$ cat config.mk
export PLATFORM = ihp-sg13g2
export DESIGN_NAME = list_writer
export DESIGN_NICKNAME = d
export VERILOG_FILES = /design/src/rtl/list_writer_pkg.sv /design/src/rtl/list_wr_port.sv /design/src/rtl/list_writer.sv
export SDC_FILE = /design/constraint.sdc
export NUM_CORES = 1
export LEC_CHECK = 0
export BUFFER_PORTS_ARGS = -buffer_cell sg13g2_buf_4
export CORE_ASPECT_RATIO = 1.75
export CORE_UTILIZATION = 30
export DETAILED_ROUTE_END_ITERATION = 10
export PLACE_DENSITY_LB_ADDON = 0.15
export SLEW_MARGIN = 20
export SYNTH_ARGS = -nofsm -noshare
export SYNTH_HDL_FRONTEND = slang
export SYNTH_SLANG_ARGS = --single-unit
$ cat constraint.sdc
create_clock -name clk -period 1.7 [get_ports clk]
set_clock_uncertainty 0.1 [all_clocks]
set_input_delay 0.17 -clock clk [delete_from_list [all_inputs] [get_ports clk]]
set_output_delay 0.17 -clock clk [all_outputs]
set_load 0.03 [all_outputs]
$ cat src/rtl/list_writer_pkg.sv
// Shared definitions for the linked-list image writer: default widths,
// the fixed memory layout constants and the writer FSM state encoding.
package list_pkg;

  localparam int DATA_W_DEF  = 32;
  localparam int ADDR_W_DEF  = 4;

  // mem[HEAD_ADDR] holds the head pointer; nodes are NODE_STRIDE words apart
  // starting at FIRST_NODE. A node at p keeps next in mem[p], value in mem[p+1].
  localparam int HEAD_ADDR   = 0;
  localparam int FIRST_NODE  = 2;
  localparam int NODE_STRIDE = 2;

  typedef enum logic [2:0] {
    INIT   = 3'd0,
    IDLE   = 3'd1,
    WR_VAL = 3'd2,
    WR_NXT = 3'd3,
    LINK   = 3'd4
  } state_e;

  // Node slots are 2, 4, ... 2^aw-2, so one slot pair is lost to the head.
  function automatic int max_nodes(input int aw);
    return (1 << (aw - 1)) - 1;
  endfunction

endpackage

$ cat src/rtl/list_wr_port.sv
// Registered write-port mux for the list RAM. It is fed the state the FSM is
// about to enter, so each write appears on mem_* in the same cycle the FSM
// sits in the corresponding write state.
module list_wr_port
  import list_pkg::*;
#(
  parameter int DATA_W = DATA_W_DEF,
  parameter int ADDR_W = ADDR_W_DEF
) (
  input  logic              clk,
  input  logic              rst,
  input  state_e            nxt_state_i,
  input  logic [ADDR_W-1:0] new_node_i,
  input  logic [DATA_W-1:0] new_value_i,
  input  logic [ADDR_W-1:0] node_i,
  input  logic [ADDR_W-1:0] tail_i,
  output logic              mem_we_o,
  output logic [ADDR_W-1:0] mem_addr_o,
  output logic [DATA_W-1:0] mem_wdata_o
);

  logic              mem_we_d;
  logic [ADDR_W-1:0] mem_addr_d;
  logic [DATA_W-1:0] mem_wdata_d;

  // Decode the upcoming state into one write; address/data idle at zero.
  always_comb begin
    mem_we_d    = 1'b0;
    mem_addr_d  = '0;
    mem_wdata_d = '0;
    case (nxt_state_i)
      INIT: begin
        mem_we_d   = 1'b1;
        mem_addr_d = ADDR_W'(HEAD_ADDR);
      end
      // Value word first; the node is only reachable after LINK.
      WR_VAL: begin
        mem_we_d    = 1'b1;
        mem_addr_d  = new_node_i + ADDR_W'(1);
        mem_wdata_d = new_value_i;
      end
      // New node terminates the list.
      WR_NXT: begin
        mem_we_d   = 1'b1;
        mem_addr_d = node_i;
      end
      // Old tail (or the head pointer when tail is 0) now points at the node.
      LINK: begin
        mem_we_d    = 1'b1;
        mem_addr_d  = tail_i;
        mem_wdata_d = DATA_W'(node_i);
      end
      default: ;
    endcase
  end

  // Output registers.
  always_ff @(posedge clk or posedge rst) begin
    if (rst) begin
      mem_we_o    <= 1'b0;
      mem_addr_o  <= '0;
      mem_wdata_o <= '0;
    end else begin
      mem_we_o    <= mem_we_d;
      mem_addr_o  <= mem_addr_d;
      mem_wdata_o <= mem_wdata_d;
    end
  end

endmodule

$ cat src/rtl/list_writer.sv
// list_writer: appends 32-bit values as nodes at the tail of a linked list
// held in a single-write-port RAM. Optional feature macro
// LIST_WRITER_SUM_EN adds sum_out, the running total of all listed values.
//
// Handshake: a value transfers on a rising edge where in_valid and in_ready
// are both high and start is low. in_ready is registered, only ever high in
// IDLE when the list is not full, and drops for the 3 write cycles after each
// transfer. start in IDLE wins over in_valid; start elsewhere is ignored.
module list_writer
  import list_pkg::*;
#(
  parameter int DATA_W = DATA_W_DEF,
  parameter int ADDR_W = ADDR_W_DEF
) (
  input  logic              clk,
  input  logic              rst,
  input  logic              start,
  input  logic              in_valid,
  input  logic [DATA_W-1:0] in_data,
  output logic              in_ready,
  output logic              mem_we,
  output logic [ADDR_W-1:0] mem_addr,
  output logic [DATA_W-1:0] mem_wdata,
  output logic              busy,
  output logic              full,
`ifdef LIST_WRITER_SUM_EN
  output logic [DATA_W-1:0] sum_out,
`endif
  output logic [ADDR_W-1:0] node_count
);

  localparam logic [ADDR_W-1:0] MAX_CNT = ADDR_W'(max_nodes(ADDR_W));
  localparam logic [ADDR_W-1:0] STRIDE  = ADDR_W'(NODE_STRIDE);
  localparam logic [ADDR_W-1:0] FIRST   = ADDR_W'(FIRST_NODE);

  state_e            state_q, state_d;
  logic [ADDR_W-1:0] tail_q, tail_d;
  logic [ADDR_W-1:0] alloc_q, alloc_d;
  logic [ADDR_W-1:0] count_q, count_d;
  logic [ADDR_W-1:0] node_q, node_d;
  logic              in_ready_q, busy_q, full_q;
  logic              accept;
`ifdef LIST_WRITER_SUM_EN
  logic [DATA_W-1:0] value_q, value_d;
  logic [DATA_W-1:0] sum_q, sum_d;
`endif

  assign accept = (state_q == IDLE) && !start && in_valid && in_ready_q;

  // Next state and list bookkeeping.
  always_comb begin
    state_d = state_q;
    tail_d  = tail_q;
    alloc_d = alloc_q;
    count_d = count_q;
    node_d  = node_q;
`ifdef LIST_WRITER_SUM_EN
    value_d = value_q;
    sum_d   = sum_q;
`endif
    case (state_q)
      // Entered either from reset (no write yet issued) or from IDLE with
      // the head write already on the port; leave once that write is out.
      INIT: begin
        if (mem_we) state_d = IDLE;
      end
      IDLE: begin
        if (start) begin
          state_d = INIT;
          tail_d  = '0;
          alloc_d = FIRST;
          count_d = '0;
`ifdef LIST_WRITER_SUM_EN
          sum_d   = '0;
`endif
        end else if (accept) begin
          state_d = WR_VAL;
          node_d  = alloc_q;
`ifdef LIST_WRITER_SUM_EN
          value_d = in_data;
`endif
        end
      end
      WR_VAL: state_d = WR_NXT;
      WR_NXT: state_d = LINK;
      LINK: begin
        state_d = IDLE;
        tail_d  = node_q;
        alloc_d = alloc_q + STRIDE;
        count_d = count_q + ADDR_W'(1);
`ifdef LIST_WRITER_SUM_EN
        sum_d   = sum_q + value_q;
`endif
      end
      default: state_d = INIT;
    endcase
  end

  // State, counters and registered status outputs.
  always_ff @(posedge clk or posedge rst) begin
    if (rst) begin
      state_q    <= INIT;
      tail_q     <= '0;
      alloc_q    <= FIRST;
      count_q    <= '0;
      node_q     <= '0;
      in_ready_q <= 1'b0;
      busy_q     <= 1'b1;
      full_q     <= 1'b0;
    end else begin
      state_q    <= state_d;
      tail_q     <= tail_d;
      alloc_q    <= alloc_d;
      count_q    <= count_d;
      node_q     <= node_d;
      in_ready_q <= (state_d == IDLE) && (count_d != MAX_CNT);
      busy_q     <= (state_d != IDLE);
      full_q     <= (count_d == MAX_CNT);
    end
  end

`ifdef LIST_WRITER_SUM_EN
  // Running total of the values currently linked into the list.
  always_ff @(posedge clk or posedge rst) begin
    if (rst) begin
      value_q <= '0;
      sum_q   <= '0;
    end else begin
      value_q <= value_d;
      sum_q   <= sum_d;
    end
  end

  assign sum_out = sum_q;
`endif

  assign in_ready   = in_ready_q;
  assign busy       = busy_q;
  assign full       = full_q;
  assign node_count = count_q;

  list_wr_port #(
    .DATA_W(DATA_W),
    .ADDR_W(ADDR_W)
  ) u_port (
    .clk        (clk),
    .rst        (rst),
    .nxt_state_i(state_d),
    .new_node_i (alloc_q),
    .new_value_i(in_data),
    .node_i     (node_q),
    .tail_i     (tail_q),
    .mem_we_o   (mem_we),
    .mem_addr_o (mem_addr),
    .mem_wdata_o(mem_wdata)
  );

endmodule
# Word level (Yosys, flattened, before mapping)
# Index checks and enable logic that the tools add are counted.
# Widths: inputs -> output; s select.
# totals
register_bits,59
elab_cells,51
# op_classes
add_sub_neg,3
eq_ne,12
muxes,13
bitwise_logic,1
n_reduce_logical,11
# ops
cell,n
$pmux 32 s2,1
$pmux 4 s2,3
$pmux 3 s5,1
$eq 3x2->1 const B,4
$mux 4,3
$pmux 4 s3,1
$mux 3,3
$add 4x1->4 const B,2
$eq 3x1->1 const B,2
$eq 3x3->1 const B,2
$logic_not 3->1,2
$add 4x2->4 const B,1
$eq 4x3->1 const B,1
$logic_and 1x1->1,4
$ne 4x3->1 const B,1
$reduce_or 4->1,1
$ne 3x1->1 const B,1
$reduce_and 3->1,1
$ne 2x2->1 const B,1
$reduce_and 2->1,1
$reduce_bool 2->1,1
$logic_not 1->1,1
$mux 1,1
$not 1->1,1

# Depth between registers and ports, before layout
# Gate-level depths: netlist of run 1.
# logic_depth
depth_word,10
depth_mapped,6
ltp_nobuf,5

# Cells and area by module
# Synthesis of run 1 repeated with hierarchy kept, for this count alone.
# hier_totals
cells_unflattened,182
area_unflattened_um2,3984.3
# by_module_without_submodules
mod,instances,cells_each,area_each_um2,seq_area_each_um2
list_wr_port,1,104,2467.4,1812.6
list_writer,1,78,1516.8,930.8

# Worst setup path after synthesis of run 1
# Ideal clock, no wire load.
# synth_path
path_kind,reg2reg
from,register state_q[0]
to,register u_port.mem_wdata_o[0]
arrival_time_ns,0.841
path_slack_ns,0.643
stages_incl_launch_ff,7
path_buffers,2
synth_period_minus_slack_ns,1.057
path_cell_list,dfrbpq_1 nor2b_2 nand4_1 inv_2 buf_8 buf_8 and2_1
# synth_between
elab_chain_len,9
elab_cells_between_ends,15
# synth_lines
element,line,rtl
start: declaration,list_writer.sv:36,"state_e state_q, state_d;"
start signal: assignment,list_writer.sv:111,state_q <= state_d;
$eq 3x1->1,"list_writer.sv:48, list_writer.sv:61",
$logic_and 1x1->1 (3 in series),list_writer.sv:48,assign accept = (state_q == IDLE) && !start && in_valid && in_ready_q;
$mux 3,list_writer.sv:76,end else if (accept) begin
$mux 3,list_writer.sv:68,if (start) begin
$pmux 3 s5 *,list_writer.sv:61,case (state_q)
$eq 3x3->1 or $eq 3x2->1 (tied branches),list_wr_port.sv:31,case (nxt_state_i)
$pmux 32 s2 *,list_wr_port.sv:31,
named net u_port.mem_wdata_d[0],list_wr_port.sv:24,logic [DATA_W-1:0] mem_wdata_d;
end signal: assignment,list_wr_port.sv:66,mem_wdata_o <= mem_wdata_d;
end: declaration,list_wr_port.sv:19,output logic [DATA_W-1:0] mem_wdata_o
# Mark *: on every way through the listed nets, which the timed path passes. The rest lies on a longest branch.
# A chain may end at the register's enable or synchronous reset.

# Final worst setup path of run 1
# layout_path
from,register state_q[0]
to,register u_port.mem_wdata_o[9]
# The elaborated chain is that of the path after synthesis.

==> results of run 1 <==
## per-layer routing
| layer | up-vias | part of all wire | track usage |
|---|---|---|---|
| Metal1 | 785 | - | - |
| Metal2 | 591 | 0.59 | 0.134 |
| Metal3 | 4 | 0.41 | 0.0678 |
| Metal4 | 0 | 0.0037 | 0 |
| Metal5 | - | 0 | 0 |
## synthesized netlist by cell type, drive strengths merged, types with 3 or more instances
cell / count
dfrbpq: 56
and2: 32
inv: 14
a22oi: 10
nand2: 8
buf: 6
nor2: 5
nor2b: 5
o21ai: 5
a21o: 4
a21oi: 3
nand3: 3
## state kept, by name, summed over array words and instances, names as in the netlist
name / cells
tail_q: 3
node_count: 4
u_port.mem_addr_o: 4
u_port.mem_wdata_o: 32
busy: 1
in_ready: 1
alloc_q: 3
u_port.mem_we_o: 1
full: 1
state_q: 3
node_q: 3
## worst paths after layout
check	start	to	slack, ns	cells past startpoint
worst max-delay path	state_q[0]	u_port.mem_wdata_o[9]	0.37	6
min in group asynchronous	rst	u_port.mem_wdata_o[13]	0.20	2
worst min register to register	tail_q[2]	tail_q[2]	0.21	2
worst max register to register	state_q[0]	u_port.mem_wdata_o[9]	0.37	6
max in group asynchronous	rst	u_port.mem_wdata_o[17]	0.77	4
worst min-delay path	in_data[5]	u_port.mem_wdata_o[5]	0.04	2
## logic make-up (layout without fill, tap and decap cells)
| logic type | after synthesis | count (layout) | synth area share |
|---|---|---|---|
| xor gates and xnor gates | 1 | 1 | 0.00384 |
| and+or+nand+nor | 64 | 64 | 0.152 |
| muxes | 2 | 2 | 0.00961 |
| buffers and inverters | 20 | 118 | 0.0461 |
| AOI/OAI and AO/OA | 22 | 22 | 0.0614 |
| DFF | 56 | 56 | 0.727 |
## through the flow
stage          std cells  hold WS, ns  total power [mW]  instance area, um2
4_1_cts              263       0.0296              3.49                5170
6_report             263       0.0400              3.45                5170
3_3_place_gp         254        0.192              2.79                4960
2_1_floorplan        165        0.157              2.54                3780
5_1_grt              263       0.0192              3.61                5170
3_5_place_dp         254        0.194              2.80                4960
## layout make-up
| type | instances | area share |
|---|---|---|
| clock buffers | 9 | 0.0410 |
| inverters | 14 | 0.0151 |
| multi-input cells | 89 | 0.166 |
| flip-flops and latches | 56 | 0.530 |
| repair buffers | 95 | 0.248 |
## worst register-to-register path, stage by stage (launching register included)
cell and delay, ns:
dfrbpq_1 0.21, nor2b_2 0.16, nand4_1 0.23, inv_2 0.15, buf_8 0.12, buf_1 0.13
and2_1 0.11
## power groups by stage
stage	Sequential, mW	Combinational [mW]	Clock [mW]
6_report	2.19	0.578	0.685
5_1_grt	2.21	0.641	0.762
4_1_cts	2.19	0.592	0.710
3_5_place_dp	2.21	0.590	0
3_3_place_gp	2.21	0.584	0
2_1_floorplan	2.27	0.266	0
==> impl_metrics.json, run 1 <==
{
  "slew_headroom": 0.889,
  "ctsResizeCount": 0,
  "drv_fanout": 0,
  "drt_wl_total_mm": 7.33,
  "syn_to_final_growth_pct": 37.0,
  "die_y_um": 183,
  "rsz0062_at_grt": "false",
  "initial_core_util": 0.311,
  "post-place-ws_ns": 0.363,
  "fin_util": 0.426,
  "num_vias": 1380,
  "port_buffers": 79,
  "cts_max_level": 3,
  "endpoint_kind": "flop",
  "wirelength_metal2_mm": 4.33,
  "cp_cell_sequence": "nor2b_2 > nand4_1 > inv_2 > buf_8 > buf_1 > and2_1",
  "fp.dieW_um": 120,
  "drc": 0,
  "critPathMaxStageDelay_ns": 0.23,
  "hold_viol_final": 0,
  "timing.final.ws_setup_ns": 0.372,
  "ios": 80,
  "post-cts-setup-buffer-count": 0,
  "viasPerCell": 5.25,
  "syn_area_per_cell_um2": 22.9,
  "synth.distinct_cells": 25,
  "slowest_stage": "nand4_1",
  "synth_area_leaders": "dfrbpq_1 73%, and2_1 7.7%, a22oi_1 2.9%",
  "seq_area_um2": 2740,
  "setup_violations": 0,
  "drive_gt1_frac": 0.350,
  "p_leak_nw": 471,
  "grt_max_degree": 9,
  "clock_latency_ns": 0.17,
  "final_common_cell": "buf_4",
  "wl_metal3_mm": 2.98,
  "clkTransAtPathRegs_ns": 0.03,
  "wl_per_cell_um": 27.9,
  "combPwrFrac": 0.167,
  "gp_congestion": 0.473,
  "fill_cells": 733,
  "drt_iter0_markers": 43,
  "num_rows": 38,
  "pwr_density_cell_nw_per_um2": 667,
  "internal-power_mw": 2.76,
  "num_tap_cells": 0,
  "drv_cap": 0,
  "path_buf_inv": 3,
  "hpwlAfterDp_mm": 5.93,
  "grt_pass1_wl_mm": 11.1,
  "hold_class": "input port to flop",
  "core_region_area_um2": 12100,
  "cts_root_buf": "buf_8",
  "tightest_slew_ns": 0.279,
  "yosys.area.top_type_share": 0.727,
  "first_pass_iters": 4,
  "worstPathRequired_ns": 1.66,
  "p_switching_mw": 0.697,
  "fin_crit_ns": 1.33,
  "setup_tns_ns": 0,
  "grt_pass1_vias": 1518,
  "cts_buffers": 9,
  "period_share": 0.781,
  "seqPwrFrac": 0.634,
  "multi_input_area_um2": 858,
  "path_max_fanout": 8,
  "cts_num_sinks": 56,
  "gr-total-overflow": 0,
  "max_freq_ghz": 0.753,
  "maxSlewViolCount": 0,
  "tritoncts": "built",
  "irDropWorstVdd_v": 0.0108,
  "fp.dieArea_um2": 22000,
  "cts_hold_buffers": 0,
  "criticalPathCategory": "flop to flop",
  "ys_warn_count": 1,
  "syn_nets": 201,
  "metal4WireLength_um": 27,
  "diodes": 0,
  "netlist_area_um2": 3780,
  "layout_common_cells": "79 x buf_4, 56 x dfrbpq_1, 32 x and2_1",
  "nNetsFinal": 301,
  "grt_antenna_before_repair": 0,
  "p_clk_frac": 0.198,
  "antenna_left": 0,
  "critPathTopFamily": "simple AND/OR/NAND/NOR gates",
  "synth_seq_area_share": 0.727,
  "ys_ff_latch": 56,
  "status": "finished clean",
  "track_usage": 0.0487,
  "critPathLaunchType": "flop",
  "cts_buffer_depth": 2,
  "synthCells": 165,
  "ys.flop_type": "dfrbpq_1",
  "cp.arrival_ns": 1.29,
  "swShare": 0.202,
  "synth_top_area_cell": "dfrbpq_1"
}
No activity file was read; power rests on OpenSTA's default activity.
==> run 2, diff against run 1 <==
--- a/config.mk
+++ b/config.mk
@@ -5,6 +5,7 @@
 export SDC_FILE = /design/constraint.sdc
 export NUM_CORES = 1
 export LEC_CHECK = 0
+export ABC_AREA = 1
 export BUFFER_PORTS_ARGS = -buffer_cell sg13g2_buf_4
 export CORE_ASPECT_RATIO = 1.75
 export CORE_UTILIZATION = 30
==> constraint.sdc (replaced) <==
create_clock -name clk -period 1.1 [get_ports clk]
set_clock_uncertainty 0.1 [all_clocks]
set_input_delay 0.11 -clock clk [delete_from_list [all_inputs] [get_ports clk]]
set_output_delay 0.11 -clock clk [all_outputs]
set_load 0.03 [all_outputs]
==> run 2 against run 1 <==
  * Worst setup slack worse by 0.33 ns
  * Die area up 2.1%
  * Power up 59%
  * Critical path type unchanged
==> impl_metrics.json, run 2 <==
{
  "status": "finished clean",
  "synth_area_leaders": "dfrbpq_1 71%, nor2b_1 4.4%, nand2_1 4.3%",
  "post-place-ws_ns": -0.0880,
  "port_buffers": 79,
  "hold_viol_final": 0,
  "ios": 80,
  "hold_class": "input port to flop",
  "fin_crit_ns": 1.05,
  "yosys.area_share.simple": 0.193,
  "tritoncts": "built",
  "ys_ff_latch": 56,
  "num_rows": 39,
  "synth_commonest_cells": "56 x dfrbpq_1, 23 x nand2_1, 20 x inv_1",
  "cts_root_buf": "buf_8",
  "layout_common_cells": "80 x buf_4, 54 x dfrbpq_1, 32 x dlygate4sd3_1",
  "slew_headroom": 0.912,
  "syn_area_per_cell_um2": 21.3,
  "fp.dieArea_um2": 22400,
  "fill_cells": 737,
  "synth_top_area_cell": "dfrbpq_1",
  "netlist_area_um2": 3880,
  "muxShareOfSynthArea": 0,
  "cts_buffers": 9,
  "synth_comb_area_leader": "simple AND/OR/NAND/NOR gates",
  "grt_max_degree": 9,
  "drt_iter0_markers": 26,
  "tightest_slew_ns": 0.222,
  "ys_warn_count": 1,
  "fp.dieW_um": 121,
  "synth_xor_area_frac": 0,
  "endpoint_kind": "flop",
  "drt_wl_total_mm": 7.83,
  "setup_violations": 0,
  "cts_buffer_depth": 2,
  "fin_area_um2": 5940,
  "drv_fanout": 0,
  "drive_gt1_frac": 0.389,
  "core_region_area_um2": 12600,
  "irDropWorstVdd_v": 0.00804,
  "synth_seq_area_share": 0.707,
  "largest_reg_flops": 32,
  "nNetsFinal": 362,
  "hp-start": "start",
  "largest-register": "u_port.mem_wdata_o",
  "antenna_left": 0,
  "period_share": 0.959,
  "maxSlewViolCount": 0,
  "gp_congestion": 0.565,
  "num_tap_cells": 0,
  "internal-power_mw": 4.35,
  "grt_antenna_before_repair": 0,
  "cts_num_sinks": 56,
  "grt_pass1_vias": 1686,
  "p_switching_mw": 1.14,
  "ys.flop_type": "dfrbpq_1",
  "timing.final.ws_setup_ns": 0.0451,
  "fin_util": 0.471,
  "initial_core_util": 0.308,
  "syn_to_final_growth_pct": 53.1,
  "synthCells": 182,
  "synth_compound_area_frac": 0.0458,
  "path_max_fanout": 8,
  "max_freq_ghz": 0.948,
  "viasPerCell": 4.66,
  "post-synth-top-count-cell": "dfrbpq_1",
  "wl_metal3_mm": 2.83,
  "finalNonFillerCells": 324,
  "die_y_um": 185,
  "final_common_cell": "buf_4",
  "wl_per_cell_um": 24.2,
  "hpwlAfterDp_mm": 6.21,
  "drc": 0,
  "rsz0062_at_grt": "true",
  "cts_max_level": 3,
  "r2r_start": "state_q[2]",
  "yosys.area.top_type_share": 0.707,
  "gr-total-overflow": 0,
  "clock_latency_ns": 0.18,
  "critPathLaunchType": "flop",
  "first_pass_iters": 4,
  "synth.distinct_cells": 23,
  "criticalPathCategory": "flop to flop",
  "diodes": 0,
  "cp.arrival_ns": 1.01,
  "num_vias": 1510,
  "drv_cap": 0,
  "power.total_mw": 5.49,
  "cp-startpoint": "state_q[2]",
  "postPlaceCellArea_um2": 5140,
  "swShare": 0.207,
  "dp_cells": 279,
  "seqPwrFrac": 0.615,
  "p_clk_frac": 0.193,
  "metal4WireLength_um": 41,
  "track_usage": 0.0512,
  "p_leak_nw": 466,
  "clkTransAtPathRegs_ns": 0.03,
  "pwr_density_cell_nw_per_um2": 924,
  "syn_nets": 218,
  "grt_pass1_wl_mm": 12.0,
  "worstPathRequired_ns": 1.06,
  "wirelength_metal2_mm": 4.95,
  "combPwrFrac": 0.192
}
[run 2: cell types whose count changed after synthesis, moves of 9 or more]
| cell | delta |
|---|---|
| and2_1 | -31 |
| nor2b_1 | +15 |
| nor2b_2 | +9 |
| nand2_1 | +15 |
[run 2: what timing repair did]
action,CTS,global route
setup buffers,0,4
resized for setup,3,8
hold buffers,32,0
hold endpoints to repair,32,0
setup endpoints to repair,8,28
pin swaps,0,2
[run 2: kinds of logic (layout without fill, tap and decap cells)]
| group | Yosys count | after routing |
|---|---|---|
| flops | 56 | 56 |
| buf+inv | 27 | 169 |
| compound gates | 19 | 19 |
| simple gates | 80 | 80 |
[run 2: path summary, 6_finish.rpt]
kind,to,slack (ns),cells past startpoint
max,u_port.mem_wdata_o[5],0.05,8
min,state_q[0],0.15,4
min reg2reg,alloc_q[1],0.19,1
max in group asynchronous,u_port.mem_wdata_o[2],0.52,4
min in group asynchronous,u_port.mem_wdata_o[11],0.18,3
max reg2reg,u_port.mem_wdata_o[5],0.05,8
[run 2: area by class of cell]
class	count	area [um2]	share of cell area
Clock buffer	9	212	0.0357
Timing Repair Buffer	137	1910	0.321
Sequential cell	56	2750	0.463
Inverter	23	140	0.0235
Multi-Input combinational cell	99	934	0.157
[run 2: worst max-delay path, stage by stage, from the launching register on]
cell and delay (ns):
dfrbpq_2 0.19, inv_2 0.03, nand2_2 0.07, nor2_2 0.07
nand3b_1 0.12, buf_4 0.13, buf_2 0.09, buf_8 0.09
nor2b_2 0.05
[run 2: per-stage QoR]
step	TNS (ns)	hold WS [ns]
floorplan	0	0.0991
global placement	0	0.164
detailed placement	-0.601	0.164
CTS	0	0.138
global route	-0.130	0.153
finish	0	0.146
[run 2: routing by layer]
layer	track usage	up-vias	part of all wire
Metal3	0.0686	13	0.36
Metal5	0	-	0
Metal4	0	0	0.0052
Metal1	-	901	-
Metal2	0.144	596	0.63
[run 2: power groups by stage]
stage | clock network (mW) | logic (mW) | registers [mW]
2_1_floorplan | 0 | 0.423 | 3.51
4_1_cts | 1.10 | 1.04 | 3.37
3_3_place_gp | 0 | 0.957 | 3.40
3_5_place_dp | 0 | 0.958 | 3.40
5_1_grt | 1.17 | 1.16 | 3.40
6_report | 1.06 | 1.05 | 3.37
